## config.mk

```make
export PLATFORM = ihp-sg13g2
export DESIGN_NAME = psum_column_drain
export DESIGN_NICKNAME = d
export VERILOG_FILES = /design/src/rtl/psum_column_drain.sv
export SDC_FILE = /design/constraint.sdc
export NUM_CORES = 1
export LEC_CHECK = 0
export BUFFER_PORTS_ARGS = -buffer_cell sg13g2_buf_2
export CORE_UTILIZATION = 47
export DETAILED_ROUTE_END_ITERATION = 7
export GPL_TIMING_DRIVEN = 1
export PLACE_DENSITY = 0.66
export SKIP_CTS_REPAIR_TIMING = 1
export SYNTH_ARGS = -nofsm -noshare
export SYNTH_HDL_FRONTEND = slang
export SYNTH_SLANG_ARGS = --single-unit
```

## constraint.sdc

```tcl
create_clock -name clk -period 2.2 [get_ports clk]
set_input_delay 0.11 -clock clk [delete_from_list [all_inputs] [get_ports clk]]
set_output_delay 0.11 -clock clk [all_outputs]
set_load 0.01 [all_outputs]
```

## src/rtl/psum_column_drain.sv

```systemverilog
// Column drain stage: walks the PE output-select chain, requantises each psum and queues it toward the OFM buffer.
// Optional macro DRAIN_ROUND_EN enables round-half-up before the requantisation shift.
module psum_column_drain #(
  parameter int DW         = 8,
  parameter int ROWS       = 4,
  parameter int FIFO_DEPTH = 8,
  parameter int SHIFT_W    = 4,
  parameter int ROW_W      = 2
) (
  input  logic                clk,
  input  logic                rst_n,
  input  logic                start,
  input  logic [2*DW-1:0]     bias,
  input  logic [SHIFT_W-1:0]  shift,
  input  logic                relu_en,
  input  logic                clr_ovr,
  output logic [ROWS-1:0]     pe_sel,
  input  logic [2*DW-1:0]     col_data,
  output logic [DW-1:0]       out_data,
  output logic [ROW_W-1:0]    out_row,
  output logic                out_valid,
  input  logic                out_ready,
  output logic                busy,
  output logic                done,
  output logic                overrun
);

  localparam int PW = 2*DW;
`ifdef DRAIN_ROUND_EN
  localparam int SW = 2*DW + 2;
`else
  localparam int SW = 2*DW + 1;
`endif
  localparam int AW = (FIFO_DEPTH > 1) ? $clog2(FIFO_DEPTH) : 1;
  localparam int CW = $clog2(FIFO_DEPTH + 1);
  localparam logic signed [SW-1:0] SAT_MAX = SW'((2**(DW-1)) - 1);
  localparam logic signed [SW-1:0] SAT_MIN = ~SAT_MAX;

  typedef enum logic [1:0] {IDLE, WAIT_SPACE, DRAIN, FLUSH} state_t;

  state_t                    r_state;
  logic [ROW_W-1:0]          r_row;
  logic [ROWS-1:0]           r_pe_sel;
  logic signed [PW-1:0]      r_bias;
  logic [SHIFT_W-1:0]        r_shift;
  logic                      r_relu;
  logic                      r_flush_cnt;
  logic                      r_done;
  logic                      r_ovr;

  logic signed [PW-1:0]      r_s1_data;
  logic [ROW_W-1:0]          r_s1_row;
  logic                      r_s1_vld;
  logic signed [SW-1:0]      r_s2_sum;
  logic [ROW_W-1:0]          r_s2_row;
  logic                      r_s2_vld;

  logic [DW-1:0]             r_mem_data [FIFO_DEPTH];
  logic [ROW_W-1:0]          r_mem_row  [FIFO_DEPTH];
  logic [AW-1:0]             r_wptr;
  logic [AW-1:0]             r_rptr;
  logic [CW-1:0]             r_count;

  logic                      w_space_ok;
  logic                      w_push;
  logic                      w_pop;
  logic signed [SW-1:0]      w_relu;
  logic signed [SW-1:0]      w_rnd;
  logic signed [SW-1:0]      w_shf;
  logic [DW-1:0]             w_q;

  assign w_space_ok = (r_count <= CW'(FIFO_DEPTH - ROWS));
  assign w_push     = r_s2_vld;
  assign w_pop      = (r_count != '0) && out_ready;

  assign pe_sel    = r_pe_sel;
  assign busy      = (r_state != IDLE);
  assign done      = r_done;
  assign overrun   = r_ovr;
  assign out_valid = (r_count != '0);
  assign out_data  = r_mem_data[r_rptr];
  assign out_row   = r_mem_row[r_rptr];

  // Control FSM; done is scheduled one cycle early so it coincides with the last FIFO write.
  always_ff @(posedge clk) begin
    if (!rst_n) begin
      r_state     <= IDLE;
      r_row       <= '0;
      r_pe_sel    <= '0;
      r_bias      <= '0;
      r_shift     <= '0;
      r_relu      <= 1'b0;
      r_flush_cnt <= 1'b0;
      r_done      <= 1'b0;
      r_ovr       <= 1'b0;
    end else begin
      r_done <= 1'b0;
      case (r_state)
        IDLE: begin
          if (start) begin
            r_bias  <= $signed(bias);
            r_shift <= shift;
            r_relu  <= relu_en;
            r_row   <= '0;
            if (w_space_ok) begin
              r_state  <= DRAIN;
              r_pe_sel <= ROWS'(1);
            end else begin
              r_state  <= WAIT_SPACE;
            end
          end
        end
        WAIT_SPACE: begin
          if (w_space_ok) begin
            r_state  <= DRAIN;
            r_pe_sel <= ROWS'(1);
            r_row    <= '0;
          end
        end
        DRAIN: begin
          if (r_row == ROW_W'(ROWS - 1)) begin
            r_state     <= FLUSH;
            r_pe_sel    <= '0;
            r_flush_cnt <= 1'b0;
          end else begin
            r_row    <= r_row + ROW_W'(1);
            r_pe_sel <= r_pe_sel << 1;
          end
        end
        FLUSH: begin
          if (!r_flush_cnt) begin
            r_flush_cnt <= 1'b1;
            r_done      <= 1'b1;
          end else begin
            r_state <= IDLE;
          end
        end
        default: r_state <= IDLE;
      endcase

      if (start && (r_state != IDLE))
        r_ovr <= 1'b1;
      else if (clr_ovr)
        r_ovr <= 1'b0;
    end
  end

  always_ff @(posedge clk) begin
    if (!rst_n) begin
      r_s1_data <= '0;
      r_s1_row  <= '0;
      r_s1_vld  <= 1'b0;
      r_s2_sum  <= '0;
      r_s2_row  <= '0;
      r_s2_vld  <= 1'b0;
    end else begin
      r_s1_vld  <= (r_state == DRAIN);
      r_s1_data <= $signed(col_data);
      r_s1_row  <= r_row;
      r_s2_vld  <= r_s1_vld;
      r_s2_sum  <= SW'(r_s1_data) + SW'(r_bias);
      r_s2_row  <= r_s1_row;
    end
  end

  always_comb begin
    w_relu = (r_relu && r_s2_sum[SW-1]) ? '0 : r_s2_sum;
`ifdef DRAIN_ROUND_EN
    w_rnd = w_relu;
    if (r_shift != '0)
      w_rnd = w_relu + $signed(SW'(1) << (r_shift - SHIFT_W'(1)));
`else
    w_rnd = w_relu;
`endif
    w_shf = w_rnd >>> r_shift;
    if (w_shf > SAT_MAX)
      w_q = SAT_MAX[DW-1:0];
    else if (w_shf < SAT_MIN)
      w_q = SAT_MIN[DW-1:0];
    else
      w_q = w_shf[DW-1:0];
  end

  // Space is reserved before a burst starts, so a push never meets a full FIFO.
  always_ff @(posedge clk) begin
    if (!rst_n) begin
      for (int unsigned i = 0; i < FIFO_DEPTH; i++) begin
        r_mem_data[i] <= '0;
        r_mem_row[i]  <= '0;
      end
      r_wptr  <= '0;
      r_rptr  <= '0;
      r_count <= '0;
    end else begin
      if (w_push) begin
        r_mem_data[r_wptr] <= w_q;
        r_mem_row[r_wptr]  <= r_s2_row;
        r_wptr <= (r_wptr == AW'(FIFO_DEPTH - 1)) ? '0 : r_wptr + AW'(1);
      end
      if (w_pop)
        r_rptr <= (r_rptr == AW'(FIFO_DEPTH - 1)) ? '0 : r_rptr + AW'(1);
      case ({w_push, w_pop})
        2'b10:   r_count <= r_count + CW'(1);
        2'b01:   r_count <= r_count - CW'(1);
        default: r_count <= r_count;
      endcase
    end
  end

endmodule

```

==> results of run 1 <==
flip-flops by register name (all words and copies together) (netlist names), 4 cells and up, named ones only:
| register | flops |
|---|---|
| r_mem_row | 16 |
| r_bias | 16 |
| r_count | 4 |
| r_s2_sum | 17 |
| r_shift | 4 |
| pe_sel | 4 |
| r_s1_data | 16 |
| r_mem_data | 64 |
per-layer routing:
layer   global-route usage  up-vias
Metal4                   0        0
Metal3               0.114       58
Metal2               0.187     2783
Metal5                   0        -
Metal1                   -     3536
cell type report:
type | count | area, um2
fill | 1692 | 13000
inverter | 19 | 103
sequential | 164 | 8030
clock buffer | 49 | 1500
tie | 164 | 1190
timing repair buffer | 167 | 1660
clock inverter | 4 | 21.8
multi-input combinational | 587 | 6730
cells by family after synthesis:
group                     count (synthesis)  share of synthesized area
and+or+nand+nor                         308                      0.170
DFF                                     164                      0.516
AOI/OAI and AO/OA                       160                      0.101
buffers and inverters                    91                     0.0516
muxes                                    84                      0.128
xor gates and xnor gates                 35                     0.0326
other                                     1                   0.000466
cell usage in the layout, fill, tap and decap left out, drive strengths merged, types with 3 or more instances in the layout:
cell           n
a21o           7
a21oi         31
a221oi         7
a22oi         17
and2          58
buf          180
dfrbpq       164
dlygate4sd3   36
inv           23
mux2          61
mux4          23
nand2         48
nand2b        13
nand3         74
nand4          3
nor2          69
nor2b         14
nor3          12
o21ai         98
or2            9
or3            3
tiehi        164
xnor2         25
xor2          10
critical path: cells and delay by family, from the launching register on:
family                 cells  cell delay, ns
and+or+nand+nor            4            0.49
muxes                      2            0.32
DFF                        1            0.28
AOI/OAI and AO/OA          3            0.55
buffers and inverters      1            0.15
worst paths after layout:
kind                            startpoint                to  slack [ns]  cells past startpoint
worst max-delay path            r_shift[1]  r_mem_data[4][2]        0.25                     10
worst min-delay path               bias[0]         r_bias[0]        0.02                      3
worst min register to register    r_s1_vld          r_s2_vld        0.26                      1
worst max register to register  r_shift[1]  r_mem_data[4][2]        0.25                     10
per-stage QoR:
stage,area [um2],instances,worst slack (ns),hold WS [ns]
5_1_grt,19200,1154,0.0838,0.00359
3_5_place_dp,17100,1061,0.174,0.251
4_1_cts,18600,1114,0.164,-0.128
6_report,19200,1154,0.248,0.0209
2_1_floorplan,16800,1006,0.640,0.201
3_3_place_gp,17100,1061,0.208,0.251
power by group through the flow:
stage | sequential (W) | combinational, W | clock (W)
after detailed placement | 0.00429 | 0.000679 | 0
after global placement | 0.00429 | 0.000673 | 0
final | 0.00426 | 0.000728 | 0.00313
after CTS | 0.00426 | 0.000680 | 0.00318
after global routing | 0.00427 | 0.000804 | 0.00331
after floorplan | 0.00425 | 0.000581 | 0
==> reports/qor.yml, run 1 <==
drt:
  wl_per_cell_um: 22.5
  routed_via_density: 5.53
  drc: 0
  wl_metal3_um: 11000
  final_antenna_net_count: 0
  wl_metal2_um: 14800
  wl_metal4_um: 253
  vias: 6377
  first_pass_iters: 4
  drtIter0Drc: 242
  top_layer: "Metal4"
  routed_wl_um: 26000
timing:
  slew_headroom: 0.795
  finalHoldViolCount: 0
  post-route-min-period_ns: 1.95
  tns_ns: 0
  setup_viol: 0
  drv_fanout: 1
  fmax_mhz: 512
  clock_skew_ns: 0.00868
  min_period_over_period: 0.887
  grt_setup_unrepaired: "no"
  worstMarginPinSlew_ns: 0.515
  slew_violations: 0
flow_run:
  drv_cap: 0
power_and_ir_drop:
  switching_share: 0.174
  p_sw_w: 0.00141
  pwr_density_cell_nw_per_um2: 422
  p_comb_frac: 0.090
  p_leak_nw: 924
  irDropWorstVdd_mv: 5.41
  p_int_w: 0.00670
  clock_power_share: 0.385
  seq_power_share: 0.525
  power_w: 0.00811
placed_design:
  io_buffers: 59
  gp_congestion: 0.528
  place_hpwl_um: 19300
global_route:
  track_usage: 0.0734
  grt_start_max_net_pins: 17
  grt-ovfl-total: 0
  antenna_found_initial: 0
  grt_pass1_vias: 6592
  grt_pass1_wl_um: 41300
floorplanning:
  die_h_um: 217
  num_io_pins: 60
  core_um2: 32200
  die_x_um: 217
  nWellTaps: 0
  start_util: 0.483
  rows: 47
  dieArea_um2: 47100
synth:
  synthMostInstantiatedCell: "dfrbpq_1"
  syn_inst: 843
  synth_top_area_cell: "dfrbpq_1"
  syn_area_um2: 15600
  post_synth_most_frequent_cells: "dfrbpq_1 (164), o21ai_1 (98), nand3_1 (74)"
  synth-seq-cells: 164
  synth-seq-area-share: 0.516
  yosys_warnings: 1
  synth_top_area_frac: 0.516
  synth.avg_cell_area_um2: 18.5
  ys_types: 37
  ys.flop_type: "dfrbpq_1"
  synthTopCellsByArea: "dfrbpq_1 (52%), mux2_1 (6.9%), o21ai_1 (5.7%)"
clock_tree:
  clk_pin_slew_ns: 0.02
  cts_buffers: 49
  clock_path_buffers: 3
  cts_tree: "done"
  clock_sinks: 164
  clock_latency_ns: 0.37
  root_buffer: "buf_8"
  cts.htree.levels: 5
critical_path:
  crit_type: "reg -> reg"
  crit_chain: "buf_1, mux2_1, mux2_1, nand2_1, a21oi_1, nand4_1, or3_1, nand3_1, o21ai_1, o21ai_1"
  cpPeakStageDelay_ns: 0.32
  crit_path_top_delay_cell: "o21ai_1"
  crit_required_ns: 2.43
  arrival_ns: 2.18
  critical_path_peak_fanout: 8
  start_kind: "flip-flop"
  end_kind: "flip-flop"
worst_hold_path:
  min_path_type: "in -> reg"
final_layout:
  num_antenna_cells: 0
  finalCoreUtilization: 0.597
  num-nets-final: 1194
  area_growth_pct: 23.6
  drive_gt1_frac: 0.114
run_status:
  violations: "max-fanout violations"
  status: "finished, violations left"
Note: power is estimated with default switching activity, not from simulation.
==> run 2: changes to the inputs <==
--- a/config.mk
+++ b/config.mk
@@ -5,9 +5,12 @@
 export SDC_FILE = /design/constraint.sdc
 export NUM_CORES = 1
 export LEC_CHECK = 0
+export ABC_AREA = 1
 export BUFFER_PORTS_ARGS = -buffer_cell sg13g2_buf_2
+export CAP_MARGIN = 20
 export CORE_UTILIZATION = 47
 export DETAILED_ROUTE_END_ITERATION = 7
+export GPL_ROUTABILITY_DRIVEN = 0
 export GPL_TIMING_DRIVEN = 1
 export PLACE_DENSITY = 0.66
 export SKIP_CTS_REPAIR_TIMING = 1
==> reports/qor.yml, run 2 <==
run_status:
  status: "finished, violations left"  # unchanged
  violations: "max-fanout violations"  # unchanged
critical_path:
  cpPeakStageDelay_ns: 0.25  # was 0.32 ns
  arrival_ns: 2.12  # was 2.18 ns
  crit_chain: "nand2_1, buf_1, a22oi_1, inv_1, o21ai_1, nand2_1, o21ai_1, nor4_1, nand3_1, nand3_1, o21ai_1, nand2_2, nand2_1, o21ai_1"  # was buf_1, mux2_1, mux2_1, nand2_1, a21oi_1, nand4_1, or3_1, nand3_1, o21ai_1, o21ai_1
  crit_path_top_delay_cell: "nand3_1"  # was o21ai_1
  worst_path_most_repeated_cell: "o21ai_1"
  end_kind: "flip-flop"  # unchanged
  critical_path_peak_fanout: 8  # unchanged
  start_kind: "flip-flop"  # unchanged
  regToRegStartpoint: "r_s2_sum[16]"  # was r_shift[1]
  crit_start: "r_s2_sum[16]"  # was r_shift[1]
  crit_type: "reg -> reg"  # unchanged
  crit_required_ns: 2.45  # was 2.43 ns
synth:
  syn_area_um2: 15200  # was 15600 um2
  post_synth_most_frequent_cells: "nand2_1 (201), o21ai_1 (195), inv_1 (166)"  # was dfrbpq_1 (164), o21ai_1 (98), nand3_1 (74)
  synth-seq-cells: 164  # unchanged
  synth.avg_cell_area_um2: 14.5  # was 18.5 um2
  synth_top_area_cell: "dfrbpq_1"  # unchanged
  syn_inst: 1055  # was 843
  synthMostInstantiatedCell: "nand2_1"  # was dfrbpq_1
  ys.flop_type: "dfrbpq_1"  # unchanged
  synth-seq-area-share: 0.527  # was 0.516
  synth_top_area_frac: 0.527  # was 0.516
  synthTopCellsByArea: "dfrbpq_1 (53%), o21ai_1 (12%), nand2_1 (9.6%)"  # was dfrbpq_1 (52%), mux2_1 (6.9%), o21ai_1 (5.7%)
  ys_types: 27  # was 37
  yosys_warnings: 1  # unchanged
drt:
  wl_metal3_um: 11100  # was 11000 um
  final_antenna_net_count: 0  # unchanged
  wl_per_cell_um: 19.3  # was 22.5 um
  drc: 0  # unchanged
  routed_wl_um: 26500  # was 26000 um
  vias: 7228  # was 6377
  drtIter0Drc: 231  # was 242
  first_pass_iters: 4  # unchanged
  routed_via_density: 5.26  # was 5.53
  wl_metal2_um: 14900  # was 14800 um
  wl_metal4_um: 447  # was 253 um
floorplanning:
  rows: 47  # unchanged
  die_h_um: 215  # was 217 um
  nWellTaps: 0  # unchanged
  start_util: 0.478  # was 0.483
  die_x_um: 215  # was 217 um
  core_um2: 31900  # was 32200 um2
  num_io_pins: 60  # unchanged
  dieArea_um2: 46300  # was 47100 um2
clock_tree:
  cts.htree.levels: 5  # unchanged
  clock_sinks: 164  # unchanged
  clk_pin_slew_ns: 0.03  # was 0.02 ns
  cts_tree: "done"  # unchanged
  clock_latency_ns: 0.37  # about the same
  cts_buffers: 49  # unchanged
  clock_path_buffers: 3  # unchanged
  root_buffer: "buf_8"  # unchanged
final_layout:
  nFillCells: 1726  # was 1692
  num-nets-final: 1413  # was 1194
  mostFrequentLayoutCell: "nand2_1"
  largest_reg_flops: 64  # unchanged
  area_growth_pct: 25.6  # was 23.6%
  num_antenna_cells: 0  # unchanged
  final_cell_mix: "nand2_1 (201), o21ai_1 (195), inv_1 (170), dfrbpq_1 (164), tiehi (164)"  # was dfrbpq_1 (164), tiehi (164), o21ai_1 (98), nand3_1 (74), nor2_1 (68)
  reg_top3: "r_mem_data (64), r_s2_sum (17)"  # unchanged
  drive_gt1_frac: 0.0903  # was 0.114
  design_area_um2: 19200  # about the same
  regMostFlops: "r_mem_data"  # unchanged
timing:
  post-route-min-period_ns: 1.88  # was 1.95 ns
  tns_ns: 0  # unchanged
  drv_fanout: 1  # unchanged
  clock_skew_ns: 0.00626  # was 0.00868 ns
  worstMarginPinSlew_ns: 0.481  # was 0.515 ns
  grt_setup_unrepaired: "no"  # unchanged
  fmax_mhz: 533  # was 512 MHz
  slew_headroom: 0.808  # was 0.795
  finalHoldViolCount: 0  # unchanged
  setup_viol: 0  # unchanged
  min_period_over_period: 0.853  # was 0.887
  slew_violations: 0  # unchanged
  finalWorstSetupSlack_ns: 0.324  # was 0.248 ns
power_and_ir_drop:
  p_int_w: 0.00704  # was 0.00670 W
  switching_share: 0.221  # was 0.174
  seq_power_share: 0.498  # was 0.525
  pwr_density_cell_nw_per_um2: 472  # was 422 nW/um2
  p_leak_nw: 901  # was 924 nW
  p_sw_w: 0.00200  # was 0.00141 W
  p_comb_frac: 0.156  # was 0.090
  clock_power_share: 0.347  # was 0.385
  irDropWorstVdd_mv: 12.8  # was 5.41 mV
placed_design:
  pre_cts_slack_ns: 0.340  # was 0.174 ns
  io_buffers: 59  # unchanged
  place_hpwl_um: 19500  # was 19300 um
  placed_area_um2: 16900  # was 17100 um2
global_route:
  grt-ovfl-total: 0  # unchanged
  track_usage: 0.0757  # was 0.0734
  grt_pass1_wl_um: 41600  # was 41300 um
  grt_start_max_net_pins: 17  # unchanged
  grt_pass1_vias: 7091  # was 6592
  antenna_found_initial: 0  # unchanged
worst_hold_path:
  hold_start: "rst_n"  # was bias[0]
  min_path_type: "in -> reg"  # unchanged
flow_run:
  drv_cap: 0  # unchanged
## run 2: changes by cell type in the layout (fill, tap and decap cells not counted), moves of 9 or more
cell,change
inv_1,+147
nor3_1,+11
mux2_1,-47
nand2_1,+158
buf_1,-19
nand3_1,-56
xnor2_1,-22
mux4_1,-23
a21oi_1,+72
o21ai_1,+97
or2_1,-9
and2_1,-58
## run 2: stage by stage
stage,total power (W),utilization,hold WS [ns],cells
4_1_cts,0.00903,0.579,-0.138,1331
3_3_place_gp,0.00586,0.531,0.246,1278
6_report,0.00904,0.601,0.102,1373
3_5_place_dp,0.00588,0.531,0.245,1278
5_1_grt,0.00943,0.601,0.0934,1373
2_1_floorplan,0.00551,-,0.193,1218
## run 2: path summary, 6_finish.rpt
kind / to / slack [ns] / cells after the start
worst max-delay path: r_mem_data[0][1] / 0.32 / 14
worst min-delay path: r_s1_data[15] / 0.10 / 4
worst max register to register: r_mem_data[0][1] / 0.32 / 14
worst min register to register: r_s2_vld / 0.25 / 2
## run 2: layer usage
metal	vias up	track usage	part of all wire
Metal5	-	0	0
Metal4	0	0.000477	0.017
Metal3	92	0.119	0.42
Metal2	3125	0.190	0.56
Metal1	4011	-	-
## run 2: layout make-up
class                   count  area (um2)  share of cell area
inverters                 167         911              0.0476
repair buffers            150        1580              0.0824
multi-input cells         675        5910               0.309
clock buffers              49        1500              0.0785
tie cells                 164        1190              0.0621
flip-flops and latches    164        8030               0.419
clock inverters             4        21.8             0.00114
## run 2: power by group through the flow
stage / logic (W) / clock network, W / registers [W]
after floorplan: 0.00103 / 0 / 0.00448
after global placement: 0.00133 / 0 / 0.00453
after detailed placement: 0.00134 / 0 / 0.00454
after CTS: 0.00135 / 0.00318 / 0.00450
after global routing: 0.00160 / 0.00331 / 0.00452
final: 0.00141 / 0.00313 / 0.00450
## run 2: cell families (layout without fill, tap and decap cells)
logic type / count (synthesis) / in the layout / synth area share
other: 1 / 164 / 0.000476
flip-flops: 164 / 164 / 0.527
buffers and inverters: 215 / 370 / 0.0847
AO/OA/AOI/OAI: 316 / 316 / 0.192
multiplexers: 12 / 12 / 0.0143
XOR/XNOR: 9 / 9 / 0.00857
AND/OR/NAND/NOR: 338 / 338 / 0.173
## run 2: worst max-delay path, delay by kind of cell, from the launching register on
kind	cells	cell delay [ns]
simple gates	7	0.88
buf+inv	2	0.22
flops	1	0.18
compound gates	5	0.47
